`src/rtl/lsu_pkg.sv`:
```
`default_nettype none
// ============================================================================
// Module      : lsu_pkg
// Description : Shared types, funct3 width codes and byte-lane helpers for
//               the RV32I load/store stage.
// Revision    : 1.0 - initial release
// ============================================================================
package lsu_pkg;

  // funct3 access-width codes
  localparam logic [2:0] F3_B  = 3'b000;
  localparam logic [2:0] F3_H  = 3'b001;
  localparam logic [2:0] F3_W  = 3'b010;
  localparam logic [2:0] F3_BU = 3'b100;
  localparam logic [2:0] F3_HU = 3'b101;

  // Stage FSM states
  typedef enum logic [1:0] {
    ST_IDLE     = 2'd0,
    ST_REQ      = 2'd1,
    ST_WAIT_RSP = 2'd2
  } lsu_state_e;

  // Map any unsupported funct3 to a full-word access. Stores have no
  // unsigned variants, so BU/HU are only legal on loads.
  function automatic logic [2:0] norm_funct3(input logic [2:0] f3,
                                             input logic       is_load);
    logic [2:0] res;
    res = F3_W;
    case (f3)
      F3_B, F3_H, F3_W: res = f3;
      F3_BU, F3_HU:     res = is_load ? f3 : F3_W;
      default:          res = F3_W;
    endcase
    return res;
  endfunction

  // Force the low address bits to the natural alignment of the access
  function automatic logic [1:0] align_addr(input logic [2:0] f3,
                                            input logic [1:0] a);
    logic [1:0] res;
    case (f3[1:0])
      2'b00:   res = a;
      2'b01:   res = {a[1], 1'b0};
      default: res = 2'b00;
    endcase
    return res;
  endfunction

  // True when the access is not naturally aligned
  function automatic logic is_misaligned(input logic [2:0] f3,
                                         input logic [1:0] a);
    logic res;
    case (f3[1:0])
      2'b00:   res = 1'b0;
      2'b01:   res = a[0];
      default: res = (a != 2'b00);
    endcase
    return res;
  endfunction

  // Byte enables for the access width at byte offset a
  function automatic logic [3:0] calc_be(input logic [2:0] f3,
                                         input logic [1:0] a);
    logic [3:0] res;
    case (f3[1:0])
      2'b00:   res = 4'b0001 << a;
      2'b01:   res = 4'b0011 << a;
      default: res = 4'b1111;
    endcase
    return res;
  endfunction

  // Replicate narrow store data across every lane so the byte enables alone
  // select the destination bytes
  function automatic logic [31:0] steer_wdata(input logic [2:0]  f3,
                                              input logic [31:0] wdata);
    logic [31:0] res;
    case (f3[1:0])
      2'b00:   res = {4{wdata[7:0]}};
      2'b01:   res = {2{wdata[15:0]}};
      default: res = wdata;
    endcase
    return res;
  endfunction

endpackage : lsu_pkg
`default_nettype wire

```
`src/rtl/lsu_load_align.sv`:
```
`default_nettype none
// ============================================================================
// Module      : lsu_load_align
// Description : Extracts the addressed byte/halfword from a read word and
//               sign- or zero-extends it to 32 bits.
// Revision    : 1.0 - initial release
// ============================================================================
module lsu_load_align
  import lsu_pkg::*;
(
  input  logic [31:0] rdata,
  input  logic [1:0]  addr_lo,
  input  logic [2:0]  funct3,
  output logic [31:0] data
);

  logic [7:0]  byte_sel;
  logic [15:0] half_sel;

  // Lane select and extension
  always_comb begin
    byte_sel = rdata[7:0];
    case (addr_lo)
      2'd0: byte_sel = rdata[7:0];
      2'd1: byte_sel = rdata[15:8];
      2'd2: byte_sel = rdata[23:16];
      2'd3: byte_sel = rdata[31:24];
      default: byte_sel = rdata[7:0];
    endcase
    half_sel = addr_lo[1] ? rdata[31:16] : rdata[15:0];

    data = rdata;
    case (funct3)
      F3_B:    data = {{24{byte_sel[7]}}, byte_sel};
      F3_BU:   data = {24'h0, byte_sel};
      F3_H:    data = {{16{half_sel[15]}}, half_sel};
      F3_HU:   data = {16'h0, half_sel};
      default: data = rdata;
    endcase
  end

endmodule : lsu_load_align
`default_nettype wire

```
`src/rtl/lsu_stage.sv`:
```
`default_nettype none
// ============================================================================
// Module      : lsu_stage
// Description : RV32I memory-access stage. Issues loads/stores on a
//               request/grant/response bus, steers byte lanes, extends load
//               data and retires one writeback per instruction. Non-memory
//               ops pass through with one cycle of latency.
//               Optional macro LSU_MISALIGN_EXC_EN: misaligned H/W accesses
//               retire immediately with misalign_o instead of being aligned.
// Revision    : 1.0 - initial release
// ============================================================================
module lsu_stage
  import lsu_pkg::*;
#(
  parameter int unsigned TIMEOUT_CYC = 255
) (
  input  logic        clk_i,
  input  logic        rst_i,
  input  logic        ex_valid_i,
  output logic        ex_ready_o,
  input  logic [31:0] ex_result_i,
  input  logic [31:0] ex_wdata_i,
  input  logic [2:0]  ex_funct3_i,
  input  logic        ex_is_load_i,
  input  logic        ex_is_store_i,
  input  logic [4:0]  ex_rd_i,
  output logic        dmem_req_o,
  output logic        dmem_we_o,
  output logic [3:0]  dmem_be_o,
  output logic [31:0] dmem_addr_o,
  output logic [31:0] dmem_wdata_o,
  input  logic        dmem_gnt_i,
  input  logic        dmem_rvalid_i,
  input  logic [31:0] dmem_rdata_i,
  output logic        wb_valid_o,
  output logic        wb_we_o,
  output logic [4:0]  wb_rd_o,
  output logic [31:0] wb_data_o,
  output logic        misalign_o,
  output logic        bus_err_o
);

  localparam int unsigned CNT_W    = 8;
  localparam logic [CNT_W-1:0] CNT_LAST = CNT_W'(TIMEOUT_CYC - 1);

  lsu_state_e state;
  lsu_state_e state_next;

  logic             accept;
  logic             is_mem;
  logic             misal;
  logic             start_mem;
  logic [2:0]       f3_norm;
  logic [1:0]       addr_lo;
  logic             timeout_hit;
  logic [CNT_W-1:0] wait_cnt;

  logic [31:0] mem_addr;
  logic [1:0]  mem_lo;
  logic [2:0]  mem_f3;
  logic [4:0]  mem_rd;
  logic        mem_load;
  logic        mem_we;
  logic [3:0]  mem_be;
  logic [31:0] mem_wdata;
  logic [31:0] load_data;

  assign accept  = ex_valid_i & ex_ready_o;
  assign is_mem  = ex_is_load_i | ex_is_store_i;
  assign f3_norm = norm_funct3(ex_funct3_i, ex_is_load_i);
  // Aligned accesses are unaffected; misaligned ones either trap (below)
  // or get their low bits masked here.
  assign addr_lo = align_addr(f3_norm, ex_result_i[1:0]);

`ifdef LSU_MISALIGN_EXC_EN
  assign misal = is_mem & is_misaligned(f3_norm, ex_result_i[1:0]);
`else
  assign misal = 1'b0;
`endif

  assign start_mem   = accept & is_mem & ~misal;
  // A response in the limit cycle takes priority over the timeout
  assign timeout_hit = (state == ST_WAIT_RSP) & ~dmem_rvalid_i &
                       (wait_cnt == CNT_LAST);

  // State register
  always_ff @(posedge clk_i or posedge rst_i) begin
    if (rst_i) state <= ST_IDLE;
    else       state <= state_next;
  end

  // Next-state logic
  always_comb begin
    state_next = state;
    case (state)
      ST_IDLE:     if (start_mem) state_next = ST_REQ;
      ST_REQ:      if (dmem_gnt_i) state_next = ST_WAIT_RSP;
      ST_WAIT_RSP: if (dmem_rvalid_i || timeout_hit) state_next = ST_IDLE;
      default:     state_next = ST_IDLE;
    endcase
  end

  // FSM outputs; decoded from state so reset drops the request at once
  always_comb begin
    ex_ready_o = (state == ST_IDLE);
    dmem_req_o = (state == ST_REQ);
  end

  // Capture the request at issue so it stays stable throughout REQ
  always_ff @(posedge clk_i or posedge rst_i) begin
    if (rst_i) begin
      mem_addr  <= 32'h0;
      mem_lo    <= 2'b00;
      mem_f3    <= 3'b000;
      mem_rd    <= 5'd0;
      mem_load  <= 1'b0;
      mem_we    <= 1'b0;
      mem_be    <= 4'h0;
      mem_wdata <= 32'h0;
    end else if (start_mem) begin
      mem_addr  <= {ex_result_i[31:2], 2'b00};
      mem_lo    <= addr_lo;
      mem_f3    <= f3_norm;
      mem_rd    <= ex_rd_i;
      mem_load  <= ex_is_load_i;
      mem_we    <= ~ex_is_load_i;
      mem_be    <= calc_be(f3_norm, addr_lo);
      mem_wdata <= ex_is_load_i ? 32'h0 : steer_wdata(f3_norm, ex_wdata_i);
    end
  end

  assign dmem_addr_o  = mem_addr;
  assign dmem_we_o    = mem_we;
  assign dmem_be_o    = mem_be;
  assign dmem_wdata_o = mem_wdata;

  // Response timeout counter, restarted by each grant
  always_ff @(posedge clk_i or posedge rst_i) begin
    if (rst_i) begin
      wait_cnt <= '0;
    end else if (state == ST_REQ && dmem_gnt_i) begin
      wait_cnt <= '0;
    end else if (state == ST_WAIT_RSP && !dmem_rvalid_i && !timeout_hit) begin
      wait_cnt <= wait_cnt + 1'b1;
    end
  end

  lsu_load_align u_load_align (
    .rdata   (dmem_rdata_i),
    .addr_lo (mem_lo),
    .funct3  (mem_f3),
    .data    (load_data)
  );

  // Writeback register: single-cycle retire pulse per instruction
  always_ff @(posedge clk_i or posedge rst_i) begin
    if (rst_i) begin
      wb_valid_o <= 1'b0;
      wb_we_o    <= 1'b0;
      wb_rd_o    <= 5'd0;
      wb_data_o  <= 32'h0;
      bus_err_o  <= 1'b0;
    end else begin
      wb_valid_o <= 1'b0;
      wb_we_o    <= 1'b0;
      bus_err_o  <= 1'b0;
      if (accept && !is_mem) begin
        wb_valid_o <= 1'b1;
        wb_we_o    <= (ex_rd_i != 5'd0);
        wb_rd_o    <= ex_rd_i;
        wb_data_o  <= ex_result_i;
      end else if (accept && misal) begin
        wb_valid_o <= 1'b1;
        wb_rd_o    <= ex_rd_i;
        wb_data_o  <= 32'h0;
      end else if (state == ST_WAIT_RSP && dmem_rvalid_i) begin
        wb_valid_o <= 1'b1;
        wb_we_o    <= mem_load & (mem_rd != 5'd0);
        wb_rd_o    <= mem_rd;
        wb_data_o  <= mem_load ? load_data : 32'h0;
      end else if (timeout_hit) begin
        wb_valid_o <= 1'b1;
        wb_rd_o    <= mem_rd;
        wb_data_o  <= 32'h0;
        bus_err_o  <= 1'b1;
      end
    end
  end

`ifdef LSU_MISALIGN_EXC_EN
  logic misal_pulse;

  // Misalignment flag accompanies the immediate retire pulse
  always_ff @(posedge clk_i or posedge rst_i) begin
    if (rst_i) misal_pulse <= 1'b0;
    else       misal_pulse <= accept & misal;
  end

  assign misalign_o = misal_pulse;
`else
  assign misalign_o = 1'b0;
`endif

endmodule : lsu_stage
`default_nettype wire

```
`config.mk`:
```
export PLATFORM = asap7
export DESIGN_NAME = lsu_stage
export DESIGN_NICKNAME = d
export VERILOG_FILES = /design/src/rtl/lsu_pkg.sv /design/src/rtl/lsu_load_align.sv /design/src/rtl/lsu_stage.sv
export SDC_FILE = /design/constraint.sdc
export NUM_CORES = 1
export LEC_CHECK = 0
export BUFFER_PORTS_ARGS = -buffer_cell BUFx2_ASAP7_75t_R
export CORE_ASPECT_RATIO = 1.25
export CORE_UTILIZATION = 54
export CORNER = TC
export DETAILED_ROUTE_END_ITERATION = 8
export PLACE_DENSITY = 0.87
export SLEW_MARGIN = 20
export SYNTH_ARGS = -nofsm -noshare
export SYNTH_HDL_FRONTEND = slang
export SYNTH_HIERARCHICAL = 1
export SYNTH_MINIMUM_KEEP_SIZE = 0
export SYNTH_SLANG_ARGS = --single-unit
```
`constraint.sdc`:
```
# times in ps, capacitances in fF
create_clock -name clk_i -period 520 [get_ports clk_i]
set_input_delay 52 -clock clk_i [delete_from_list [all_inputs] [get_ports clk_i]]
set_output_delay 52 -clock clk_i [all_outputs]
set_load 10 [all_outputs]
```
==> results of run 1 <==
==> critical path, cell delays in order (launching register included) <==
cell	delay, ps
DFFASRHQNx1	81
AND2x2	37
NAND2x1	36
BUFx3	53
OR2x2	96
AO32x1	54
==> stage by stage <==
step	util	cells
after floorplan	-	881
after global placement	0.656	1161
after detailed placement	0.656	1161
after CTS	0.687	1200
after global routing	0.691	1204
final	0.691	1204
==> registers in the layout, indices dropped and copies added, names as in the netlist <==
| signal | cells |
|---|---|
| dmem_wdata_o | 32 |
| wb_data_o | 32 |
| dmem_addr_o | 30 |
| wait_cnt | 8 |
| mem_rd | 5 |
| wb_rd_o | 5 |
| dmem_be_o | 4 |
| mem_f3 | 3 |
| mem_lo | 2 |
| state | 2 |
| bus_err_o | 1 |
| dmem_we_o | 1 |
| mem_load | 1 |
| wb_valid_o | 1 |
| wb_we_o | 1 |
==> final timing paths <==
check,startpoint,to,slack [ps],depth (start not counted)
worst max-delay path,state[0],dmem_wdata_o[29],121,5
worst min-delay path,ex_wdata_i[23],dmem_wdata_o[23],6,3
worst max register to register,state[0],dmem_wdata_o[29],121,5
worst min register to register,dmem_be_o[1],dmem_be_o[1],58,1
max in group asynchronous,rst_i,wb_data_o[9],384,6
min in group asynchronous,rst_i,wb_data_o[20],15,4
==> layer usage <==
metal,track usage,wire length (um),vias to the layer above
M1,-,-,3087
M5,0.0360,111,4
M4,0.0542,406,114
M6,0,0,0
M7,0,0,-
M2,0.266,789,4575
M3,0.250,1280,741
==> final cells by class <==
cell class,instances,area (um^2)
Inverter,131,5.76
Fill cell,990,59.4
Tap cell,114,3.32
Sequential cell,128,48.5
Tie cell,131,5.73
Clock buffer,25,4.75
Multi-Input combinational cell,431,45.9
Timing Repair Buffer,238,18.0
Clock inverter,6,0.525
==> placed cells by master (no fill, tap or decap), types with 24 or more instances in the layout <==
| cell type | n |
|---|---|
| AO21x1 | 51 |
| AO22x1 | 24 |
| TIEHIx1 | 128 |
| INVx1 | 130 |
| OR2x2 | 40 |
| OR3x1 | 38 |
| AO32x1 | 42 |
| AND2x2 | 57 |
| DFFASRHQNx1 | 128 |
| OA21x2 | 46 |
| BUFx2 | 230 |
==> repair_timing <==
action	4_1_cts	5_1_grt
endpoints found under the setup margin	0	0
hold buffers	8	2
hold endpoints to repair	9	22
resized for setup	0	0
==> power by group <==
part	switching, W	internal (W)	leakage, nW	total (W)
clock	0.000119	0.000191	7.59	0.000310
sequential	0.0000449	0.000439	21.7	0.000484
combinational	0.000682	0.000361	64.6	0.00104
total	0.000846	0.000991	93.9	0.00184
==> kinds of logic (layout without fill, tap and decap cells) <==
group	after synthesis	after routing	synth area share
AOI/OAI and AO/OA	224	224	0.247
and+or+nand+nor	203	203	0.182
buffers and inverters	191	400	0.104
DFF	128	128	0.460
xor gates and xnor gates	4	4	0.00608
other	2	131	0.000829
==> impl_metrics.yaml, run 1 <==
setup_path:
  crit_path_start_kind: "register"
  cp-end-kind: "register"
  critPathArrivalTime_ps: 461
  cp.required_ps: 582
  cp_max_fo: 50
  path_class: "reg2reg"
cells_and_area:
  area_growth_pct: 25.6
  final_nets: 1189
  diodes: 0
  drive_gt1_frac: 0.435
  fin_area_um2: 133
yosys:
  yosysWarningCount: 33
  synthMostInstantiatedCell: "INVx1"
  postSynthAreaPerCell_um2: 0.140
  synthesis.area_um2: 106
  yosys_register_bits: 128
  synthFlopType: "DFFASRHQNx1"
  netlist_instances: 752
  synth.distinct_cells: 36
  synth-seq-area-share: 0.460
  yosysTopAreaCell: "DFFASRHQNx1"
  yosys.area.top_type_share: 0.460
  ys_top_cells_by_count: "131 x INVx1, 128 x DFFASRHQNx1, 57 x AND2x2"
  synthTopCellsByArea: "DFFASRHQNx1 46%, INVx1 5.4%, AND2x2 4.7%"
  synthArstFlopShare: 1.00
die:
  ios: 223
  die_area_um2: 256
  die_w_um: 14.5
  initial_core_util: 0.550
  die_height_um: 17.6
  coreArea_um2: 192
  rows: 57
placed_design:
  portBuffers: 219
  placed_area_um2: 126
  dp_hpwl_um: 1930
  dp_slack_ps: 121
  place_congestion: 0.587
detailed_routing:
  viasPerCell: 7.08
  first_pass_iters: 4
  drt-wirelength-per-cell_um: 2.15
  wirelength_um: 2590
  route.detailed.drc: 0
  drtIter0Drc: 340
  vias: 8521
  ant_nets: 0
job:
  cap_violations: 0
clocking:
  htree_levels: 4
  cts_root_buffer: "BUFx4"
  path_clk_slew_ps: 15
  clock_sinks: 128
  cts_buffers: 17
  tritoncts: "done"
  clk_path_buf_depth: 2
  cts_setup_buffers: 0
  clkLatencyLatePin_ps: 83
timing:
  report.final.setup_viol: 0
  max_freq_mhz: 2510
  slew_violations: 0
  tns_ps: 0
  relSlewSlack: 0.365
  hold_violations: 0
  fin_ws_ps: 121
  finClkSkew_ps: 4.92
  rsz0062_at_grt: "no"
  min_period_ps: 399
  worst_pin_slew_ps: 203
  fin_crit_sh: 0.768
  hold_ws_ps: 6.00
power:
  power_density_nw_per_um2: 13900
  p_total_w: 0.00184
  power.leakage_nw: 93.9
  peakVddDrop_v: 0.00379
grt:
  grt_overflow: 0
  track_usage: 0.123
  grt_pass1_vias: 7769
  grt_max_degree: 77
  grt_pass1_wl_um: 3980
min_path:
  hold_path.class: "in2reg"
status:
  status: "complete, no violations"
Note: power is estimated with default switching activity, not from simulation.
==> run 2, diff against run 1 <==
Clock period 520 ps to 400 ps, I/O delays scaled along.
==> impl_metrics.yaml, run 2 (synthesized netlist as in run 1, its figures left out) <==
status:
  status: "complete, no violations"
placed_design:
  dp_hpwl_um: 2010
  portBuffers: 219
  place_congestion: 0.603
  placed_area_um2: 127
  dp_slack_ps: 46.4
setup_path:
  cp_max_fo: 18
  r2r_slack_ps: 39
  cp_slowest_cell: "DFFASRHQNx1"
  r2r_end: "wb_data_o[14]"
  slowest_delay_ps: 77
  crit_chain: "OR4x1 -> OR5x1 -> OA211x2 -> BUFx3 -> AND2x2 -> OR2x2"
  path_class: "reg2reg"
  cp-end-kind: "register"
  cp.required_ps: 475
  r2r_cells: 6
  r2r-start: "wait_cnt[2]"
  crit_path_start_kind: "register"
  critPathArrivalTime_ps: 436
power:
  power_density_nw_per_um2: 17500
  internal_power_w: 0.00130
  peakVddDrop_v: 0.00477
  comb_power_share: 0.575
  clkPwrFrac: 0.162
  seqPwrFrac: 0.263
  p_sw_frac: 0.459
  power.leakage_nw: 99.0
  switchingPower_w: 0.00110
timing:
  hold_violations: 0
  rsz0062_at_grt: "no"
  finClkSkew_ps: 4.73
  report.final.setup_viol: 0
  max_freq_mhz: 2770
  tns_ps: 0
  hold_ws_ps: 2.98
  relSlewSlack: 0.376
  fin_ws_ps: 38.8
  slew_violations: 0
  worst_pin_slew_ps: 200
  fin_crit_sh: 0.903
  min_period_ps: 361
detailed_routing:
  drt-wirelength-per-cell_um: 2.18
  first_pass_iters: 5
  route.detailed.drc: 0
  ant_nets: 0
  viasPerCell: 7.08
  vias: 9005
  drtIter0Drc: 328
  wirelength_um: 2770
clocking:
  cts_root_buffer: "BUFx4"
  cts_setup_buffers: 0
  clock_sinks: 128
  clk_path_buf_depth: 2
  cts_buffers: 17
  tritoncts: "done"
  path_clk_slew_ps: 14
  htree_levels: 4
  clkLatencyLatePin_ps: 83
grt:
  track_usage: 0.129
  grt_pass1_wl_um: 4150
  grt_overflow: 0
  grt_max_degree: 68
  grt_pass1_vias: 8050
min_path:
  hp-start: "dmem_gnt_i"
  hold_path.class: "in2reg"
  hold_path_depth: 3
  hold_end: "state[1]"
die:
  rows: 57
  die_area_um2: 256
  ios: 223
  coreArea_um2: 192
  die_w_um: 14.5
  die_height_um: 17.6
  initial_core_util: 0.550
cells_and_area:
  final_cell_mix: "292 x BUFx2, 130 x INVx1, 128 x DFFASRHQNx1, 128 x TIEHIx1, 57 x AND2x2"
  layout_commonest_cell: "BUFx2"
  drive_gt1_frac: 0.468
  fin_area_um2: 137
  final_nets: 1259
  multiInputGateArea_um2: 45.9
  regArea_um2: 48.5
  diodes: 0
  fill_cells: 928
  area_growth_pct: 30.1
job:
  cap_violations: 0
==> run 2: changes by cell type in the layout (fill, tap and decap cells not counted), sizes merged <==
cell / change
INV: -3
BUF: +71
==> run 2: stage by stage <==
step                utilization  power [W]  std cells
floorplan                     -    0.00177        881
global placement          0.663    0.00199       1173
detailed placement        0.663    0.00200       1173
CTS                       0.706    0.00239       1248
global route              0.715    0.00246       1272
finish                    0.715    0.00240       1272
==> run 2: per-layer routing <==
layer | wire length, um | vias to the layer above | GRT usage
M1 | - | 3225 | -
M2 | 804 | 4607 | 0.277
M3 | 1350 | 1012 | 0.262
M4 | 462 | 161 | 0.0528
M5 | 150 | 0 | 0.0414
M6 | 0 | 0 | 0
M7 | 0 | - | 0
==> run 2: layout make-up <==
class	instances	area share
Clock buffer	26	0.0346
Multi-Input combinational cell	431	0.335
Inverter	131	0.0419
Clock inverter	3	0.00170
Sequential cell	128	0.353
Tie cell	131	0.0417
Tap cell	114	0.0242
Timing Repair Buffer	308	0.168
==> run 2: power groups by stage <==
stage,Combinational (W),Clock [W],Sequential (W)
floorplan,0.00114,0,0.000629
global placement,0.00135,0,0.000634
detailed placement,0.00136,0,0.000638
CTS,0.00137,0.000390,0.000631
global route,0.00142,0.000402,0.000638
finish,0.00138,0.000388,0.000632
==> run 2: how the worst max path moves through the flow <==
| stage | startpoint | endpoint | slack [ps] | depth (start not counted) |
|---|---|---|---|---|
| 5_1_grt | wait_cnt[2] | wb_data_o[14] | 30 | 6 |
| 4_1_cts | wait_cnt[2] | wb_data_o[2] | 42 | 6 |
| 6_report | wait_cnt[2] | wb_data_o[14] | 39 | 6 |
| 2_1_floorplan | rst_i | bus_err_o | 15 | 1 |
| 3_3_place_gp | wait_cnt[2] | wb_data_o[12] | 50 | 6 |
| 3_5_place_dp | wait_cnt[2] | wb_data_o[14] | 46 | 6 |
==> run 2: worst max-delay path: cells and delay by family, from the launching register on <==
kind	cells	cell delay, ps
and+or+nand+nor	4	163
DFF	1	77
buffers and inverters	1	47
AOI/OAI and AO/OA	1	62
==> run 2: what timing repair did <==
action                                  4_1_cts  5_1_grt
endpoints found under the hold margin        61       26
resized for setup                             0        0
endpoints found under the setup margin        0        0
hold buffers                                 46       24
==> run 3, diff against run 2 <==
Settings changed: CORE_MARGIN from default to 1, HOLD_SLACK_MARGIN from default to 6.0, PLACE_DENSITY 0.87 to default, PLACE_DENSITY_LB_ADDON from default to 0.15.
==> impl_metrics.yaml, run 3 (synthesized netlist as in run 1, its figures left out) <==
setup_path:
  crit_path_start_kind: "register"
  r2r-start: "wait_cnt[2]"
  crit_chain: "OR4x1 -> OR5x1 -> OA211x2 -> BUFx6f -> AND2x4 -> OR2x6"
  critPathArrivalTime_ps: 420
  cp.required_ps: 475
  r2r_cells: 6
  cp_slowest_cell: "DFFASRHQNx1"
  cp_max_fo: 43
  slowest_delay_ps: 78
  path_class: "reg2reg"
  r2r_end: "wb_data_o[22]"
  cp-end-kind: "register"
  r2r_slack_ps: 55
clocking:
  clkLatencyLatePin_ps: 84
  tritoncts: "done"
  htree_levels: 4
  cts_root_buffer: "BUFx4"
  clk_path_buf_depth: 2
  cts_buffers: 17
  path_clk_slew_ps: 16
  clock_sinks: 128
cells_and_area:
  regArea_um2: 48.5
  fill_cells: 1009
  final_cell_mix: "304 x BUFx2, 130 x INVx1, 128 x DFFASRHQNx1, 128 x TIEHIx1, 57 x AND2x2"
  final_nets: 1272
  drive_gt1_frac: 0.475
  layout_commonest_cell: "BUFx2"
  diodes: 0
  multiInputGateArea_um2: 45.9
  area_growth_pct: 31.2
grt:
  grt_overflow: 0
  grt_max_degree: 66
  track_usage: 0.127
  grt_pass1_wl_um: 4110
  grt_pass1_vias: 7950
min_path:
  hp-start: "ex_wdata_i[18]"
  hold_path.class: "in2reg"
  hold_end: "dmem_wdata_o[18]"
  hold_path_depth: 4
power:
  power.leakage_nw: 99.5
  peakVddDrop_v: 0.00591
  power_density_nw_per_um2: 17300
die:
  ios: 223
  coreArea_um2: 192
  initial_core_util: 0.550
  rows: 57
  die_w_um: 14.5
  die_area_um2: 256
  die_height_um: 17.6
timing:
  relSlewSlack: 0.493
  tns_ps: 0
  rsz0062_at_grt: "no"
  hold_ws_ps: 10.9
  finClkSkew_ps: 5.53
  fin_crit_sh: 0.862
  hold_violations: 0
  worst_pin_slew_ps: 162
  min_period_ps: 345
  slew_violations: 0
  report.final.setup_viol: 0
  max_freq_mhz: 2900
placed_design:
  place_congestion: 0.579
  portBuffers: 219
  dp_hpwl_um: 1930
detailed_routing:
  viasPerCell: 6.80
  first_pass_iters: 4
  vias: 8761
  ant_nets: 0
  drtIter0Drc: 239
  drt-wirelength-per-cell_um: 2.09
  wirelength_um: 2690
  route.detailed.drc: 0
status:
  status: "complete, no violations"
job:
  cap_violations: 0
run 3: worst max-delay path by stage:
stage                               end        start  slack [ps]
after CTS                 wb_data_o[22]  wait_cnt[2]          63
after global placement     wb_data_o[9]    mem_lo[1]          67
after global routing      wb_data_o[22]  wait_cnt[2]          48
after floorplan               bus_err_o        rst_i          15
final                     wb_data_o[22]  wait_cnt[2]          55
after detailed placement  wb_data_o[25]    mem_lo[1]          68
run 3: final cells by class:
class / instances / area share
multi-input cells: 431 / 0.332
repair buffers: 321 / 0.172
clock inverters: 10 / 0.00801
tie cells: 131 / 0.0414
inverters: 131 / 0.0416
clock buffers: 22 / 0.0303
well taps: 114 / 0.0240
flip-flops and latches: 128 / 0.351
run 3: routing by layer:
| metal | up-vias | track usage | routed length, um |
|---|---|---|---|
| M7 | - | 0 | 0 |
| M6 | 0 | 0 | 0 |
| M5 | 0 | 0.0391 | 119 |
| M2 | 4676 | 0.275 | 885 |
| M4 | 128 | 0.0479 | 337 |
| M3 | 703 | 0.260 | 1350 |
| M1 | 3254 | - | - |
run 3: what timing repair did:
action                                 CTS  global route
endpoints found under the hold margin  152             9
hold buffers                            78             6
setup buffers                            0             0
resized for setup                        0             0
run 3: metrics by stage:
step	utilization	power, W	setup WS [ps]	cells	instance area, um^2
2_1_floorplan	-	0.00177	15.5	881	111
3_3_place_gp	0.662	0.00199	66.8	1172	127
3_5_place_dp	0.662	0.00199	67.9	1172	127
4_1_cts	0.719	0.00240	63.1	1282	138
5_1_grt	0.721	0.00246	48.2	1288	138
6_report	0.721	0.00239	55.3	1288	138
run 3: worst max-delay path: cells and delay by family (launching register included):
kind | cells | cell delay, ps
DFF | 1 | 78
buffers and inverters | 1 | 31
AOI/OAI and AO/OA | 1 | 38
and+or+nand+nor | 4 | 171
run 3: report_power, final:
group	internal, W	switching (W)	leakage (nW)
clock network	0.000227	0.000166	7.25
logic	0.000483	0.000888	70.6
registers	0.000571	0.0000589	21.7
total	0.00128	0.00111	99.5
